**config.mk**
```make
export PLATFORM = ihp-sg13g2
export DESIGN_NAME = merge9_leaf
export DESIGN_NICKNAME = d
export VERILOG_FILES = /design/src/rtl/merge9_leaf.sv
export SDC_FILE = /design/constraint.sdc
export NUM_CORES = 1
export LEC_CHECK = 0
export BUFFER_PORTS_ARGS = -buffer_cell sg13g2_buf_2
export CAP_MARGIN = 10
export CORE_AREA = 24 24 87 90
export DETAILED_ROUTE_END_ITERATION = 8
export DIE_AREA = 0 0 111 114
export PLACE_DENSITY = 0.78
export SKIP_LAST_GASP = 1
export SLEW_MARGIN = 20
export SYNTH_ARGS = -nofsm -noshare
export SYNTH_HDL_FRONTEND = slang
export SYNTH_SLANG_ARGS = --single-unit
export TNS_END_PERCENT = 20
```
**constraint.sdc**
```tcl
create_clock -name CLK -period 1.5 [get_ports CLK]
set_input_delay 0.075 -clock CLK [delete_from_list [all_inputs] [get_ports CLK]]
set_output_delay 0.075 -clock CLK [all_outputs]
set_load 0.05 [all_outputs]
```
**src/rtl/merge9_leaf.sv**
```systemverilog
// Round-robin merge of two 9-bit packet channels onto one output; the winning input index goes out on S before the packet.
// Optional grant counters are built only when MERGE_STATS_EN is defined.
module merge9_leaf #(
    parameter int W     = 9,
    parameter int CNT_W = 16
) (
    input  logic             CLK,
    input  logic             _RESET,
    input  logic [W-1:0]     In0_data,
    input  logic             In0_valid,
    output logic             In0_ready,
    input  logic [W-1:0]     In1_data,
    input  logic             In1_valid,
    output logic             In1_ready,
    output logic             S_data,
    output logic             S_valid,
    input  logic             S_ready,
    output logic [W-1:0]     Out_data,
    output logic             Out_valid,
    input  logic             Out_ready,
    output logic [CNT_W-1:0] Grant0_cnt,
    output logic [CNT_W-1:0] Grant1_cnt
);

    typedef enum logic [1:0] {
        IDLE     = 2'd0,
        SEND_S   = 2'd1,
        SEND_OUT = 2'd2
    } state_t;

    state_t         state_reg, state_next;
    logic           prio_reg, prio_next;
    logic           win_reg, win_next;
    logic [W-1:0]   data_reg, data_next;
    logic           grant;
    logic           accept;

    // A lone requester wins outright; prio only breaks ties.
    always_comb begin
        grant = prio_reg;
        if (In0_valid && !In1_valid)
            grant = 1'b0;
        else if (In1_valid && !In0_valid)
            grant = 1'b1;
    end

    // Readies depend only on upstream valids, state and reset, never on downstream readies.
    assign accept    = _RESET && (state_reg == IDLE) && (In0_valid || In1_valid);
    assign In0_ready = accept && !grant;
    assign In1_ready = accept && grant;

    always_ff @(posedge CLK) begin
        if (!_RESET) begin
            state_reg <= IDLE;
            prio_reg  <= 1'b0;
            win_reg   <= 1'b0;
            data_reg  <= '0;
        end else begin
            state_reg <= state_next;
            prio_reg  <= prio_next;
            win_reg   <= win_next;
            data_reg  <= data_next;
        end
    end

    always_comb begin
        state_next = state_reg;
        prio_next  = prio_reg;
        win_next   = win_reg;
        data_next  = data_reg;
        S_valid    = 1'b0;
        Out_valid  = 1'b0;
        S_data     = win_reg;
        Out_data   = data_reg;
        case (state_reg)
            IDLE: begin
                if (accept) begin
                    data_next  = grant ? In1_data : In0_data;
                    win_next   = grant;
                    prio_next  = ~grant;
                    state_next = SEND_S;
                end
            end
            SEND_S: begin
                S_valid = 1'b1;
                if (S_ready)
                    state_next = SEND_OUT;
            end
            SEND_OUT: begin
                Out_valid = 1'b1;
                if (Out_ready)
                    state_next = IDLE;
            end
            default: state_next = IDLE;
        endcase
    end

`ifdef MERGE_STATS_EN
    logic [1:0] grant_hit;
    assign grant_hit = {In1_ready, In0_ready};

    // Saturating per-input grant counters.
    for (genvar gi = 0; gi < 2; gi++) begin : g_cnt
        logic [CNT_W-1:0] cnt_reg;
        always_ff @(posedge CLK) begin
            if (!_RESET)
                cnt_reg <= '0;
            else if (grant_hit[gi] && (cnt_reg != {CNT_W{1'b1}}))
                cnt_reg <= cnt_reg + 1'b1;
        end
    end

    assign Grant0_cnt = g_cnt[0].cnt_reg;
    assign Grant1_cnt = g_cnt[1].cnt_reg;
`else
    assign Grant0_cnt = '0;
    assign Grant1_cnt = '0;
`endif

endmodule

```
==> impl_metrics.prom <==
# TYPE chip_impl_metric gauge
chip_impl_metric{name="critical_path_peak_fanout",unit=""} 7
chip_impl_metric{name="antenna_cells",unit=""} 0
chip_impl_metric{name="total_power",unit="uW"} 903
chip_impl_info{name="cts_tree",value="built"} 1
chip_impl_metric{name="worst_reg_to_reg_setup_slack",unit="ns"} 0.49
chip_impl_info{name="setup.worst_path.class",value="reg -> out"} 1
chip_impl_metric{name="reg2reg_depth",unit=""} 5
chip_impl_info{name="critical_path.endpoint",value="In0_ready"} 1
chip_impl_metric{name="cts_clk_pin_slew_worst_paths",unit="ns"} 0.07
chip_impl_metric{name="fin_setup_tns",unit="ns"} 0
chip_impl_metric{name="ir_worst_vdd",unit="mV"} 2.73
chip_impl_metric{name="fmax",unit="MHz"} 889
chip_impl_metric{name="postCtsResizedCells",unit=""} 0
chip_impl_metric{name="cp.required",unit="ns"} 1.42
chip_impl_metric{name="routed_vias",unit=""} 730
chip_impl_metric{name="largest_register_ffs",unit=""} 9
chip_impl_info{name="setup_repair_after_global_routing_missed_its_margin",value="no"} 1
chip_impl_info{name="ys_top_cells_by_count",value="buf_1, a21oi_1, dfrbpq_1"} 1
chip_impl_metric{name="detail_route.wirelength",unit="um"} 4140
chip_impl_metric{name="globalRoutemetal2Util",unit="%"} 10.8
chip_impl_metric{name="via_count_of_the_first_global_routing_pass",unit=""} 785
chip_impl_metric{name="drt_iter0_drcs",unit=""} 23
chip_impl_metric{name="drcViolationCount",unit=""} 0
chip_impl_metric{name="cts_hold_repair.buffers",unit=""} 0
chip_impl_metric{name="areaGrowthSynthToFinish",unit="%"} 30.2
chip_impl_metric{name="avgRoutedWirePerCell",unit="um"} 25.7
chip_impl_metric{name="share_of_the_core_filled_with_cells",unit="%"} 49.4
chip_impl_metric{name="place.detailed.hpwl",unit="um"} 3680
chip_impl_metric{name="filler_cell_count",unit=""} 247
chip_impl_metric{name="rows",unit=""} 16
chip_impl_metric{name="clock_latency",unit="ns"} 0.17
chip_impl_info{name="biggest_area_contributors_in_the_synthesized_netlist",value="dfrbpq_1, buf_1, a21oi_1, o21ai_1, nand2_1"} 1
chip_impl_metric{name="gp_congestion",unit=""} 0.572
chip_impl_metric{name="antenna_found_initial",unit=""} 0
chip_impl_metric{name="dp.cells",unit=""} 157
chip_impl_info{name="critPathCaptureType",value="primary output"} 1
chip_impl_info{name="top_usage_layer",value="Metal2"} 1
chip_impl_metric{name="count_of_buffers_added_by_post_cts_timing_repair_for_setup",unit=""} 0
chip_impl_metric{name="synthDistinctLibCells",unit=""} 20
chip_impl_metric{name="grt.overflow.total",unit=""} 0
chip_impl_metric{name="pin_count_of_the_biggest_net_entering_global_routing",unit=""} 9
chip_impl_info{name="reg2reg_from",value="state_reg[1]"} 1
chip_impl_metric{name="cts_sinks",unit=""} 13
chip_impl_metric{name="drv.max_cap_violation_count",unit=""} 0
chip_impl_metric{name="post-route-period-util",unit="%"} 75.0
chip_impl_metric{name="mappedNetlistArea",unit="um^2"} 1440
chip_impl_metric{name="synth_seq_cells",unit=""} 13
chip_impl_metric{name="detail_route.vias_per_cell",unit=""} 4.53
chip_impl_metric{name="skew",unit="ns"} 0.00215
chip_impl_metric{name="synth_largest_type_area_fraction",unit="%"} 44.2
chip_impl_info{name="post-synth-top-area-cell",value="dfrbpq_1"} 1
chip_impl_metric{name="height_of_the_chip",unit="um"} 114
chip_impl_metric{name="worstMarginPinSlew",unit="ns"} 0.241
chip_impl_metric{name="track_usage",unit="%"} 4.58
chip_impl_metric{name="grtUsagemetal4",unit="%"} 0
chip_impl_metric{name="groute.layer.metal3.usage",unit="%"} 7.84
chip_impl_metric{name="floorplan.initialDensity",unit="%"} 37.9
chip_impl_metric{name="tritoncts.num_buffers",unit=""} 3
chip_impl_metric{name="final_net_count",unit=""} 186
chip_impl_metric{name="taps",unit=""} 0
chip_impl_metric{name="data_arrival_at_the_endpoint_of_the_critical_path",unit="ns"} 1.05
chip_impl_metric{name="die_span_in_x",unit="um"} 111
chip_impl_metric{name="fin_crit",unit="ns"} 1.12
chip_impl_metric{name="synth.yosys.seq_area_share",unit="%"} 44.2
chip_impl_metric{name="postRouteAntennaNets",unit=""} 0
chip_impl_info{name="critPathLaunchType",value="register"} 1
chip_impl_metric{name="syn_area_per_cell",unit="um^2"} 13.4
chip_impl_metric{name="number_of_placed_i_o_pins",unit=""} 70
chip_impl_metric{name="setup-violations-final",unit=""} 0
chip_impl_metric{name="final_layout_size_suffix_gt1_share",unit="%"} 26.7
chip_impl_info{name="outcome",value="completed"} 1
chip_impl_info{name="regToRegEndpoint",value="Out_data[1]"} 1
chip_impl_metric{name="power_leakage",unit="uW"} 0.125
chip_impl_metric{name="slew_violations",unit=""} 0
chip_impl_metric{name="firstDrtPassIters",unit=""} 4
chip_impl_metric{name="fanout_violations",unit=""} 0
chip_impl_metric{name="final-instance-count-excl-fill",unit=""} 161
chip_impl_metric{name="port_buffers",unit=""} 37
chip_impl_info{name="synth_top_flop_cell",value="dfrbpq_1"} 1
chip_impl_metric{name="slew-limit-headroom",unit="%"} 90.4
chip_impl_metric{name="ys.warnings.count",unit=""} 1
chip_impl_metric{name="placeableCoreArea",unit="um^2"} 3800
chip_impl_info{name="min_path_type",value="in -> reg"} 1
chip_impl_metric{name="syn-instance-count",unit=""} 108
chip_impl_info{name="leading_cell_type_by_number_of_instances_after_synthesis",value="buf_1"} 1
chip_impl_info{name="worst_setup_path_startpoint",value="state_reg[1]"} 1
chip_impl_metric{name="grt_pass1_wl",unit="um"} 5960
chip_impl_metric{name="fin_worst_hold_slack",unit="ns"} 0.0547
chip_impl_metric{name="p_per_area",unit="nW/um^2"} 481
chip_impl_metric{name="number_of_buffers_on_the_longest_clock_path",unit=""} 2
chip_impl_metric{name="timing_hold_violations_final",unit=""} 0
chip_impl_metric{name="fp.dieArea",unit="um^2"} 12700
chip_impl_metric{name="cts_htree_levels",unit=""} 1
chip_impl_info{name="clock_tree.root_cell",value="buf_2"} 1
## worst min path at each step
stage,from,end,slack (ns),depth (start not counted)
3_5_place_dp,In1_data[1],Out_data[1],0.24,3
6_report,In1_data[1],Out_data[1],0.05,3
5_1_grt,In1_data[1],Out_data[1],0.04,3
2_1_floorplan,_RESET,Out_data[0],0.16,2
3_3_place_gp,In1_data[4],Out_data[4],0.25,3
4_1_cts,In1_data[8],Out_data[8],0.05,3
## where the power goes
group          internal [uW]  switching (uW)
logic                   61.1             208
clock network           42.3            71.1
registers                508            12.8
total                    611             292
## stage by stage
step / worst slack (ns) / area [um^2]
floorplan: 0.535 / 1750
finish: 0.375 / 1880
global placement: 0.537 / 1850
detailed placement: 0.471 / 1850
CTS: 0.380 / 1880
global route: 0.234 / 1880
## cells in the final DEF, fill, tap and decap left out, types with 2 or more instances in the layout
cell type,n
a21oi_1,18
buf_1,4
buf_2,41
dfrbpq_1,13
inv_1,2
nand2_1,10
nor2_1,4
nor2b_1,4
o21ai_1,11
tiehi,13
tielo,32
## logic make-up (layout without fill, tap and decap cells)
family / after synthesis / in the layout / share of synthesized area (%)
other: 2 / 45 / 1.01
flip-flops: 13 / 13 / 44.2
AO/OA/AOI/OAI: 32 / 32 / 20.9
buffers and inverters: 37 / 47 / 20.0
AND/OR/NAND/NOR: 24 / 24 / 14.0
## final cells by class
type | count | area [um^2] | area share [%]
clock buffer | 3 | 27.2 | 1.45
clock inverter | 1 | 5.44 | 0.290
inverter | 1 | 5.44 | 0.290
multi-input combinational | 56 | 503 | 26.8
sequential | 13 | 637 | 33.9
tie | 45 | 327 | 17.4
timing repair buffer | 42 | 374 | 19.9
## critical path, cell delays in order (launching register included)
cell      delay, ns
dfrbpq_1       0.22
nor2_2         0.07
nand3_1        0.23
nor2_1         0.16
buf_2          0.19
## layer usage
layer	vias up	wire, um
Metal1	396	-
Metal2	323	2010
Metal3	11	2090
Metal4	0	39
Metal5	-	0
No activity file was read; power rests on OpenSTA's default activity.
